[src/rtl/bus_arbiter.sv]
// ---------------------------------------------------------------------------
// bus_arbiter
//   Round-robin owner selection for a shared bus with four drivers
//   (R0, ALU, PC, switch input). An owner keeps the bus while it requests,
//   up to MAX_HOLD cycles when someone else is waiting. Every change of owner
//   passes through a single dead GAP cycle so two drivers never overlap.
//
// Ports
//   clk          in   system clock, rising edge
//   reset        in   synchronous active-high reset
//   req[3:0]     in   requests, level-held: 0=R0 1=ALU 2=PC 3=switch
//   gnt[3:0]     out  registered one-hot grant, zero when nobody owns the bus
//   nr0_bus      out  active-low R0 drive enable     (~gnt[0])
//   nalu_bus     out  active-low ALU drive enable    (~gnt[1])
//   npc_bus      out  active-low PC drive enable     (~gnt[2])
//   nsw_bus      out  active-low switch drive enable (~gnt[3])
//   gnt_id[1:0]  out  index of current/last owner
//   busy         out  high while in OWN
//   o_dbg_state  out  raw FSM state (0 IDLE, 1 OWN, 2 GAP)
// ---------------------------------------------------------------------------
module bus_arbiter #(
    parameter int MAX_HOLD = 16
) (
    input  logic       clk,
    input  logic       reset,
    input  logic [3:0] req,
    output logic [3:0] gnt,
    output logic       nr0_bus,
    output logic       nalu_bus,
    output logic       npc_bus,
    output logic       nsw_bus,
    output logic [1:0] gnt_id,
    output logic       busy,
    output logic [1:0] o_dbg_state
);

    typedef enum logic [1:0] {
        S_IDLE = 2'd0,
        S_OWN  = 2'd1,
        S_GAP  = 2'd2
    } state_t;

    localparam logic [7:0] HOLD_LAST = 8'(MAX_HOLD - 1);

    state_t     r_state;
    logic [3:0] r_gnt;
    logic [1:0] r_gnt_id;
    logic [1:0] r_ptr;
    logic [7:0] r_hold;

    logic       w_win_valid;
    logic [1:0] w_win_idx;
    logic [1:0] w_cand;
    logic [3:0] w_win_onehot;
    logic       w_own_req;
    logic       w_others;
    logic       w_release;

    // Round-robin search. Walk from the farthest offset back to the pointer
    // so the last hit written is the one closest to the pointer.
    always_comb begin
        w_win_valid = 1'b0;
        w_win_idx   = 2'd0;
        w_cand      = 2'd0;
        for (int k = 3; k >= 0; k--) begin
            w_cand = r_ptr + 2'(k);
            if (req[w_cand]) begin
                w_win_valid = 1'b1;
                w_win_idx   = w_cand;
            end
        end
    end

    assign w_win_onehot = 4'b0001 << w_win_idx;
    assign w_own_req    = req[r_gnt_id];
    assign w_others     = |(req & ~r_gnt);
    // Owner drop and hold expiry both land in the same single GAP cycle.
    assign w_release    = !w_own_req || ((r_hold == HOLD_LAST) && w_others);

    always_ff @(posedge clk) begin
        if (reset) begin
            r_state  <= S_IDLE;
            r_gnt    <= 4'b0000;
            r_gnt_id <= 2'd0;
            r_ptr    <= 2'd0;
            r_hold   <= 8'd0;
        end else begin
            case (r_state)
                S_IDLE, S_GAP: begin
                    if (w_win_valid) begin
                        r_state  <= S_OWN;
                        r_gnt    <= w_win_onehot;
                        r_gnt_id <= w_win_idx;
                        r_ptr    <= w_win_idx + 2'd1;
                        r_hold   <= 8'd0;
                    end else begin
                        r_state <= S_IDLE;
                        r_gnt   <= 4'b0000;
                    end
                end
                S_OWN: begin
                    if (w_release) begin
                        r_state <= S_GAP;
                        r_gnt   <= 4'b0000;
                    end else if (r_hold != HOLD_LAST) begin
                        // Saturates so a lone owner keeps the bus indefinitely
                        // yet yields on the first edge a rival shows up.
                        r_hold <= r_hold + 8'd1;
                    end
                end
                default: begin
                    r_state <= S_IDLE;
                    r_gnt   <= 4'b0000;
                end
            endcase
        end
    end

    assign gnt         = r_gnt;
    assign nr0_bus     = ~r_gnt[0];
    assign nalu_bus    = ~r_gnt[1];
    assign npc_bus     = ~r_gnt[2];
    assign nsw_bus     = ~r_gnt[3];
    assign gnt_id      = r_gnt_id;
    assign busy        = (r_state == S_OWN);
    assign o_dbg_state = r_state;

endmodule

[config.mk]
export PLATFORM = asap7
export DESIGN_NAME = bus_arbiter
export DESIGN_NICKNAME = d
export VERILOG_FILES = /design/src/rtl/bus_arbiter.sv
export SDC_FILE = /design/constraint.sdc
export NUM_CORES = 1
export LEC_CHECK = 0
export BUFFER_PORTS_ARGS = -buffer_cell BUFx2_ASAP7_75t_R
export CELL_PAD_IN_SITES_DETAIL_PLACEMENT = 0
export CELL_PAD_IN_SITES_GLOBAL_PLACEMENT = 1
export CORE_MARGIN = 2
export CORE_UTILIZATION = 39
export CORNER = TC
export DETAILED_ROUTE_END_ITERATION = 12
export GPL_ROUTABILITY_DRIVEN = 0
export GPL_TIMING_DRIVEN = 0
export HOLD_SLACK_MARGIN = 2.0
export PLACE_DENSITY = 0.81
export SLEW_MARGIN = 0
export SYNTH_ARGS = -nofsm -noshare
export SYNTH_HDL_FRONTEND = slang
export SYNTH_SLANG_ARGS = --single-unit
[constraint.sdc]
# times in ps, capacitances in fF
create_clock -name clk -period 250 [get_ports clk]
set_input_delay 75 -clock clk [delete_from_list [all_inputs] [get_ports clk]]
set_output_delay 75 -clock clk [all_outputs]
set_load 5 [all_outputs]
==> flow_metrics.py, run 1 <==
metrics = {
    "layout": {
        "final_area_um2": 21.08,
        "num_antenna_cells": 0,
        "final_layout_size_suffix_gt1_share_pct": 52.05,
        "fin_nets": 178,
        "fin_cells": 217,
        "syn2layout_area_growth_pct": 32.06,
    },
    "setup_path": {
        "endpoint_kind": "register",
        "endpoint": "r_hold[1]",
        "critPathSlowestCell": "DFFHQNx1",
        "crit_fanout": 7,
        "r2r_end": "r_hold[1]",
        "ff2ff_path_depth": 7,
        "crit_chain": "NOR3x2, AND3x4, OA21x2, OA21x2, BUFx3, OR4x2, AOI21x1",
        "reg2reg_from": "r_hold[1]",
        "critical_path_buf_inv_count": 1,
        "startpoint": "r_hold[1]",
        "cp_top_family": "simple AND/OR/NAND/NOR gates",
        "timing.critical_path.mode_cell": "OA21x2",
        "reg2reg_slack_ps": -23,
        "critPathRequiredTime_ps": 284,
        "worst-setup-path-type": "reg -> reg",
        "worst_setup_path_start_kind": "register",
        "cp.arrival_ps": 307,
        "crit_path_max_incr_delay_ps": 70,
        "crit_cells": 7,
    },
    "yosys": {
        "ys_top_cells_by_count": "INVx1 (20), DFFHQNx1 (18), OA21x2 (11), AND2x2 (9)",
        "synthArstFlopShare_pct": 0,
        "yosysTopAreaCell": "DFFHQNx1",
        "yosysMostFrequentCell": "INVx1",
        "yosysSeqAreaShare_pct": 32.88,
        "syn-num-nets": 136,
        "ys_ff_latch": 18,
        "syn_avg_cell_area_um2": 0.1228,
        "yosysWarnings": 1,
        "post_synth_inst_count": 130,
        "synth.area.top_cells": "DFFHQNx1 (33%), OA21x2 (7.0%), AOI21x1 (5.8%)",
        "netlist.area_leader.share_pct": 32.88,
        "syn-cell-area_um2": 15.97,
        "ys_types": 29,
        "synth_top_flop_cell": "DFFHQNx1",
    },
    "clocking": {
        "cts_tree": "done",
        "cts.reportedPaths.clkPinSlew_ps": 34,
        "htreeDepth": 1,
        "clk_latency_ps": 46,
        "cts.sinks": 18,
        "cts_hold_buf": 0,
        "cts_buffer_depth": 2,
        "cts_inserted_buffers": 3,
        "root_buffer": "BUFx2",
    },
    "grt": {
        "grt_pass1_vias": 1194,
        "grt_util_m2_pct": 9.570,
        "overflow": 0,
        "grtUsagem4_pct": 1.101,
        "grt.total_usage_pct": 4.034,
        "busiest_layer": "M2",
        "grt_pass1_wl_um": 581,
        "m3_usage_pct": 7.988,
        "grt_max_degree": 11,
    },
    "detailed_routing": {
        "drtIter0Drc": 24,
        "totalWireLength_um": 356,
        "viasPerCell": 6.097,
        "vias": 1323,
        "final_antenna_net_count": 0,
        "remaining_drc_errors": 0,
        "wire_per_inst_um": 1.641,
        "dr.pass1.iters": 2,
    },
    "min_path": {
        "hold_path_class": "reg -> reg",
    },
    "timing": {
        "fin_crit_ps": 272.7,
        "worstMarginPinSlew_ps": 62.22,
        "fin_ws_ps": -22.74,
        "setup_viol": 9,
        "slew_violations": 0,
        "relSlewSlack_pct": 80.56,
        "clock.fmax_mhz": 3667,
        "fin_hold_ws_ps": 68.22,
        "finalHoldViolCount": 0,
        "skew_ps": 4.072,
        "fin_crit_sh_pct": 109.1,
        "rsz0062_at_grt": "yes",
    },
    "placement": {
        "place_hpwl_um": 251.3,
        "dpl_cell_area_um2": 18.85,
        "port_buffers": 18,
        "dp.cells": 194,
        "post-place-ws_ps": -50.17,
    },
    "power_and_ir_drop": {
        "pwr-share-comb_pct": 39.0,
        "ir_worst_vdd_mv": 2.900,
        "p_clk_share_pct": 19.6,
        "p_seq_share_pct": 41.3,
        "power_switching_mw": 0.08455,
        "netSwitchingFraction_pct": 35.00,
        "power_leakage_nw": 19.81,
        "power.internal_mw": 0.1570,
        "power-per-cell-area_mw_per_mm2": 11460,
    },
    "floorplan": {
        "die_y_um": 10.40,
        "start_util_pct": 40.69,
        "rows": 23,
        "io_pins": 19,
        "die_area_um2": 108.1,
        "core_um2": 39.23,
        "die_x_um": 10.40,
    },
    "status": {
        "status": "complete, but fails checks",
        "violations": "setup timing",
    },
    "run": {
        "drv_cap": 0,
    },
}
[worst min-delay path by stage]
stage                     startpoint              to  slack [ps]  cells past startpoint
after floorplan            r_hold[4]       r_hold[4]          59                      1
after global placement     r_hold[4]       r_hold[4]          62                      1
after detailed placement   r_hold[4]       r_hold[4]          63                      1
after CTS                  r_hold[4]       r_hold[4]          62                      1
after global routing           reset  o_dbg_state[1]          70                      3
final                      r_hold[7]       r_hold[7]          68                      3
[flip-flops by register name, indices dropped and copies added, names as in the netlist]
| signal | count |
|---|---|
| gnt | 4 |
| gnt_id | 2 |
| r_ptr | 2 |
| o_dbg_state | 2 |
| r_hold | 8 |
[power by group through the flow]
stage / logic, mW / clock network (mW) / registers, mW
floorplan: 0.0653 / 0 / 0.107
global placement: 0.0831 / 0 / 0.105
detailed placement: 0.0839 / 0 / 0.105
CTS: 0.0930 / 0.0484 / 0.0998
global route: 0.0984 / 0.0505 / 0.100
finish: 0.0943 / 0.0474 / 0.0999
[final cells by class]
| class | count | area (um2) |
|---|---|---|
| timing repair buffer | 37 | 3.076 |
| inverter | 23 | 1.064 |
| multi-input combinational | 86 | 9.535 |
| tap | 46 | 1.341 |
| sequential | 18 | 5.322 |
| fill | 203 | 18.15 |
| buffer | 3 | 0.4082 |
| clock buffer | 4 | 0.3353 |
[logic make-up after synthesis]
group	count (synthesis)	share of synthesized area, %
buffers and inverters	26	9.132
AO/OA/AOI/OAI	44	31.42
XOR/XNOR	1	1.005
flip-flops	18	32.88
AND/OR/NAND/NOR	41	25.57
[metrics by stage]
step	util (%)	power (mW)	TNS [ps]
after floorplan	-	0.1723	-111.1
after global placement	48.05	0.1877	-343.5
after detailed placement	48.05	0.1886	-346.5
after CTS	52.03	0.2412	-186.7
after global routing	53.73	0.2491	-197.3
final	53.73	0.2416	-128.8
[worst reg2reg max path, stage by stage (launching register included)]
cell,delay (ps)
DFFHQNx1,70
NOR3x2,22
AND3x4,32
OA21x2,19
OA21x2,36
BUFx3,27
OR4x2,43
AOI21x1,13
[routing by layer]
layer	up-vias	wire length, um
M7	-	0
M6	0	0
M5	0	2
M4	6	23
M3	66	176
M2	718	153
M1	533	-
[repair_timing]
| item | CTS | global route |
|---|---|---|
| cloned | 1 | 0 |
| resized for setup | 6 | 1 |
| setup endpoints to repair | 9 | 10 |
| pin swaps | 5 | 7 |
| setup buffers | 11 | 7 |
[placed cells by master (no fill, tap or decap), drive strengths merged, types with 2 or more instances in the layout]
cell and n:
OR5 4, NAND2 7, AND3 4, OA211 3, AO22 2, OR3 7
OA21 11, AND2 9, INV 23, DFFHQN 18, OAI21 6, OAI22 3
BUF 44, OR4 3, NOR2 4, AO21 8, AOI21 8
Note: power is estimated with default switching activity, not from simulation.
==> run 2: changes to the inputs <==
--- a/config.mk
+++ b/config.mk
@@ -16,6 +16,7 @@
 export GPL_TIMING_DRIVEN = 0
 export HOLD_SLACK_MARGIN = 2.0
 export PLACE_DENSITY = 0.81
+export SKIP_CTS_REPAIR_TIMING = 1
 export SLEW_MARGIN = 0
 export SYNTH_ARGS = -nofsm -noshare
 export SYNTH_HDL_FRONTEND = slang
==> run 2 against run 1 <==
The run still ends with setup timing unresolved. Routed wire length fell by 1.7%. Clock skew down 0.17 ps. Clock power is 0.8% higher. Critical endpoint is now r_hold[4]. First-iteration DRC count increased by 29%. Register-to-register slack better by 4 ps. Utilization decreased by 0.63 points. Sequential share of layout area up 0.37 points. Count of clock-buffer cells in the layout unchanged. Die area is the same.
==> flow_metrics.py, run 2 (synthesis results as in run 1) <==
metrics = {
    "status": {
        "status": "complete, but fails checks",
        "violations": "setup timing",
    },
    "power_and_ir_drop": {
        "power-per-cell-area_mw_per_mm2": 11630,
        "power_leakage_nw": 19.49,
        "power_mw": 0.2423,
        "ir_worst_vdd_mv": 2.653,
    },
    "detailed_routing": {
        "dr.pass1.iters": 2,
        "viasPerCell": 6.056,
        "final_antenna_net_count": 0,
        "remaining_drc_errors": 0,
        "totalWireLength_um": 350,
        "vias": 1290,
        "wire_per_inst_um": 1.643,
        "drtIter0Drc": 31,
    },
    "layout": {
        "layout_commonest_cell": "BUFx2",
        "seq_area_um2": 5.336,
        "largest_register_ffs": 8,
        "final_layout_size_suffix_gt1_share_pct": 51.50,
        "num_antenna_cells": 0,
        "fin_cells": 213,
        "syn2layout_area_growth_pct": 30.50,
        "multi_input_area_um2": 9.535,
        "largest_register": "r_hold",
        "final_cell_mix": "BUFx2 (21), INVx1 (19), BUFx3 (14)",
        "n_fill_cell": 208,
        "fin_nets": 174,
    },
    "setup_path": {
        "crit_path_max_incr_delay_ps": 72,
        "cp.arrival_ps": 305,
        "worst_setup_path_start_kind": "register",
        "crit_chain": "NOR3x2, AND3x4, OA21x2, OA21x2, BUFx6f, OR3x1, AOI21x1",
        "worst-setup-path-type": "reg -> reg",
        "critPathSlowestCell": "DFFHQNx2",
        "timing.critical_path.mode_cell": "OA21x2",
        "crit_fanout": 8,
        "reg2reg_slack_ps": -19,
        "endpoint_kind": "register",
        "critPathRequiredTime_ps": 286,
    },
    "grt": {
        "m3_usage_pct": 7.455,
        "grt_pass1_wl_um": 552,
        "busiest_layer": "M2",
        "grt_pass1_vias": 1137,
        "grtUsagem4_pct": 1.101,
        "grt.total_usage_pct": 3.843,
        "overflow": 0,
        "grt_max_degree": 11,
        "grt_util_m2_pct": 9.117,
    },
    "timing": {
        "setup_viol": 10,
        "clock.fmax_mhz": 3722,
        "fin_ws_ps": -18.68,
        "skew_ps": 3.899,
        "worstMarginPinSlew_ps": 60.47,
        "fin_crit_sh_pct": 107.5,
        "finalHoldViolCount": 0,
        "fin_crit_ps": 268.7,
        "relSlewSlack_pct": 81.10,
        "slew_violations": 0,
        "rsz0062_at_grt": "yes",
    },
    "floorplan": {
        "core_um2": 39.23,
        "start_util_pct": 40.69,
        "die_x_um": 10.40,
        "die_y_um": 10.40,
        "die_area_um2": 108.1,
        "io_pins": 19,
        "rows": 23,
    },
    "clocking": {
        "cts_buffer_depth": 2,
        "root_buffer": "BUFx2",
        "cts.sinks": 18,
        "clk_latency_ps": 46,
        "cts_tree": "done",
        "cts_inserted_buffers": 3,
        "htreeDepth": 1,
        "cts.reportedPaths.clkPinSlew_ps": 34,
    },
    "run": {
        "drv_cap": 0,
    },
    "min_path": {
        "hold_path_class": "reg -> reg",
    },
    "placement": {
        "dp.cells": 194,
        "place_hpwl_um": 251.3,
        "port_buffers": 18,
        "post-place-ws_ps": -50.17,
    },
}
[run 2: final timing paths]
| kind | start | endpoint | cells after the start |
|---|---|---|---|
| min | r_hold[7] | r_hold[7] | 3 |
| max reg2reg | r_hold[0] | r_hold[4] | 7 |
| min reg2reg | r_hold[7] | r_hold[7] | 3 |
| max | r_hold[0] | r_hold[4] | 7 |
[run 2: cell type report]
class                      count  share of cell area [%]
buffer                         3                   1.959
clock buffer                   4                   1.610
inverter                      23                   5.178
multi-input combinational     86                   45.77
sequential                    18                   25.61
tap                           46                   6.438
timing repair buffer          33                   13.44
[run 2: per-stage QoR]
step,utilization [%],cell area [um2],hold WS (ps),TNS [ps]
floorplan,-,16.20,58.89,-111.1
global placement,48.05,18.85,61.50,-343.5
detailed placement,48.05,18.85,63.22,-346.5
CTS,48.90,19.19,62.86,-279.5
global route,53.10,20.83,70.15,-194.3
finish,53.10,20.83,67.21,-129.8
[run 2: critical path: cells and delay by family, from the launching register on]
kind / cells / cell delay, ps
simple gates: 3 / 86
buf+inv: 1 / 28
flops: 1 / 72
compound gates: 3 / 71
[run 2: power by group]
| part | total, mW | internal [mW] | switching, mW |
|---|---|---|---|
| clock network | 0.0478 | 0.0197 | 0.0281 |
| logic | 0.0942 | 0.0428 | 0.0513 |
| registers | 0.100 | 0.0948 | 0.00556 |
[run 2: per-layer routing]
metal	share of wire (%)	vias to the layer above	wire length [um]
M7	0	-	0
M6	0	0	0
M5	1.1	0	4
M4	7.4	10	26
M3	48	72	167
M2	43	683	151
M1	-	525	-
==> run 3: changes to the inputs <==
--- a/config.mk
+++ b/config.mk
@@ -8,6 +8,7 @@
 export BUFFER_PORTS_ARGS = -buffer_cell BUFx2_ASAP7_75t_R
 export CELL_PAD_IN_SITES_DETAIL_PLACEMENT = 0
 export CELL_PAD_IN_SITES_GLOBAL_PLACEMENT = 1
+export CORE_ASPECT_RATIO = 2
 export CORE_MARGIN = 2
 export CORE_UTILIZATION = 39
 export CORNER = TC
@@ -21,3 +22,4 @@
 export SYNTH_ARGS = -nofsm -noshare
 export SYNTH_HDL_FRONTEND = slang
 export SYNTH_SLANG_ARGS = --single-unit
+export TNS_END_PERCENT = 30
==> run 3 against run 2 <==
The flow still finishes with violations (setup timing). Register-to-register slack worse by 6 ps. Sequential share of layout area shrank 0.56 points. Clock power decreased by 2%. Critical path type unchanged. Sequential power hardly changed. Cell area grew 2.2%. Maximum frequency decreased by 2.4%. Cell count increased by 8.9%. Critical path depth fell by 1. Non-clock buffer count is 1 higher.
==> flow_metrics.py, run 3 (synthesis results as in run 1) <==
metrics = {
    "power_and_ir_drop": {
        "ir_worst_vdd_mv": 3.350,
        "power_mw": 0.2393,
        "power_leakage_nw": 19.60,
        "netSwitchingFraction_pct": 35.05,
        "power.internal_mw": 0.1554,
        "pwr-share-comb_pct": 38.4,
        "power-per-cell-area_mw_per_mm2": 11230,
        "power_switching_mw": 0.08386,
        "p_seq_share_pct": 42.0,
        "p_clk_share_pct": 19.6,
    },
    "run": {
        "drv_cap": 0,
    },
    "setup_path": {
        "timing.critical_path.mode_cell": "OA21x2",
        "critPathSlowestCell": "DFFHQNx2",
        "critPathRequiredTime_ps": 282,
        "crit_chain": "NOR3x2, AND3x4, OA21x2, OA21x2, OR5x2, AOI21x1",
        "endpoint_kind": "register",
        "crit_fanout": 7,
        "cp.arrival_ps": 307,
        "worst_setup_path_start_kind": "register",
        "crit_path_max_incr_delay_ps": 72,
        "worst-setup-path-type": "reg -> reg",
    },
    "timing": {
        "worstMarginPinSlew_ps": 63.15,
        "fin_crit_sh_pct": 110.1,
        "rsz0062_at_grt": "yes",
        "finalHoldViolCount": 0,
        "fin_hold_ws_ps": 69.67,
        "relSlewSlack_pct": 80.26,
        "fin_crit_ps": 275.2,
        "clock.fmax_mhz": 3634,
        "tns_ps": -172.1,
        "skew_ps": 3.747,
        "fin_ws_ps": -25.15,
        "slew_violations": 0,
        "setup_viol": 9,
    },
    "layout": {
        "syn2layout_area_growth_pct": 33.43,
        "final_cell_mix": "BUFx2 (21), INVx1 (19), BUFx3 (16)",
        "n_fill_cell": 242,
        "largest_register_ffs": 8,
        "largest_register": "r_hold",
        "layout_commonest_cell": "BUFx2",
        "fin_nets": 175,
        "final_layout_size_suffix_gt1_share_pct": 51.19,
        "num_antenna_cells": 0,
    },
    "detailed_routing": {
        "viasPerCell": 5.522,
        "final_antenna_net_count": 0,
        "wire_per_inst_um": 1.539,
        "vias": 1281,
        "totalWireLength_um": 357,
        "drtIter0Drc": 15,
        "dr.pass1.iters": 4,
        "remaining_drc_errors": 0,
    },
    "clocking": {
        "cts.reportedPaths.clkPinSlew_ps": 33,
        "cts_inserted_buffers": 3,
        "clk_latency_ps": 46,
        "root_buffer": "BUFx2",
        "cts_buffer_depth": 2,
        "cts_tree": "done",
        "htreeDepth": 1,
        "cts.sinks": 18,
    },
    "grt": {
        "grt_max_degree": 11,
        "grt.total_usage_pct": 3.886,
        "overflow": 0,
        "grt_pass1_wl_um": 553,
        "grt_pass1_vias": 1173,
    },
    "placement": {
        "port_buffers": 18,
        "place_hpwl_um": 283.9,
    },
    "floorplan": {
        "rows": 32,
        "die_x_um": 8.524,
        "die_y_um": 13.05,
        "start_util_pct": 41.73,
        "die_area_um2": 111.2,
        "core_um2": 38.26,
        "io_pins": 19,
    },
    "min_path": {
        "hold_path_class": "in -> reg",
    },
    "status": {
        "violations": "setup timing",
        "status": "complete, but fails checks",
    },
}
[run 3: cell types whose count changed in the layout (fill, tap and decap cells not counted)]
cell and delta:
NOR2x1 +1, NOR2x2 -1, OR2x6 -1, OR2x4 +1
BUFx3 +2, BUFx4f -1
[run 3: critical path, delay by kind of cell, from the launching register on]
| family | cells | cell delay, ps |
|---|---|---|
| AND/OR/NAND/NOR | 3 | 115 |
| flip-flops | 1 | 72 |
| AO/OA/AOI/OAI | 3 | 71 |
[run 3: path summary, 6_finish.rpt]
| check | from | endpoint | slack [ps] | depth (start not counted) |
|---|---|---|---|---|
| max | r_hold[2] | r_hold[6] | -25 | 6 |
| min | reset | r_hold[4] | 70 | 4 |
| max reg2reg | r_hold[2] | r_hold[6] | -25 | 6 |
| min reg2reg | r_hold[7] | r_hold[7] | 70 | 3 |
[run 3: metrics by stage]
step                cells  setup slack (ps)  instance area, um2  util [%]
floorplan             130            -20.10               16.14         -
global placement      212            -49.90               19.32     50.50
detailed placement    212            -51.31               19.32     50.50
CTS                   216            -56.20               19.65     51.37
global route          232            -31.38               21.30     55.68
finish                232            -25.15               21.30     55.68
[run 3: cell type report]
cell class	count	area, um2	share of cell area, %
Multi-Input combinational cell	86	9.419	44.22
Sequential cell	18	5.336	25.05
Timing Repair Buffer	34	2.858	13.42
Tap cell	64	1.866	8.761
Inverter	23	1.079	5.065
Buffer	3	0.4082	1.916
Clock buffer	4	0.3353	1.574
[run 3: metal layers]
metal	track usage, %	up-vias	wire length (um)
M1	-	527	-
M6	0	0	0
M7	0	-	0
M3	9.576	63	212
M4	0.9164	14	23
M2	6.682	677	113
M5	1.172	0	9
[run 3: power groups by stage]
stage	clock, mW	sequential [mW]	combinational [mW]
after CTS	0.0471	0.101	0.0846
after global routing	0.0498	0.101	0.0956
after global placement	0	0.104	0.0836
after detailed placement	0	0.105	0.0843
final	0.0469	0.101	0.0919
after floorplan	0	0.107	0.0651
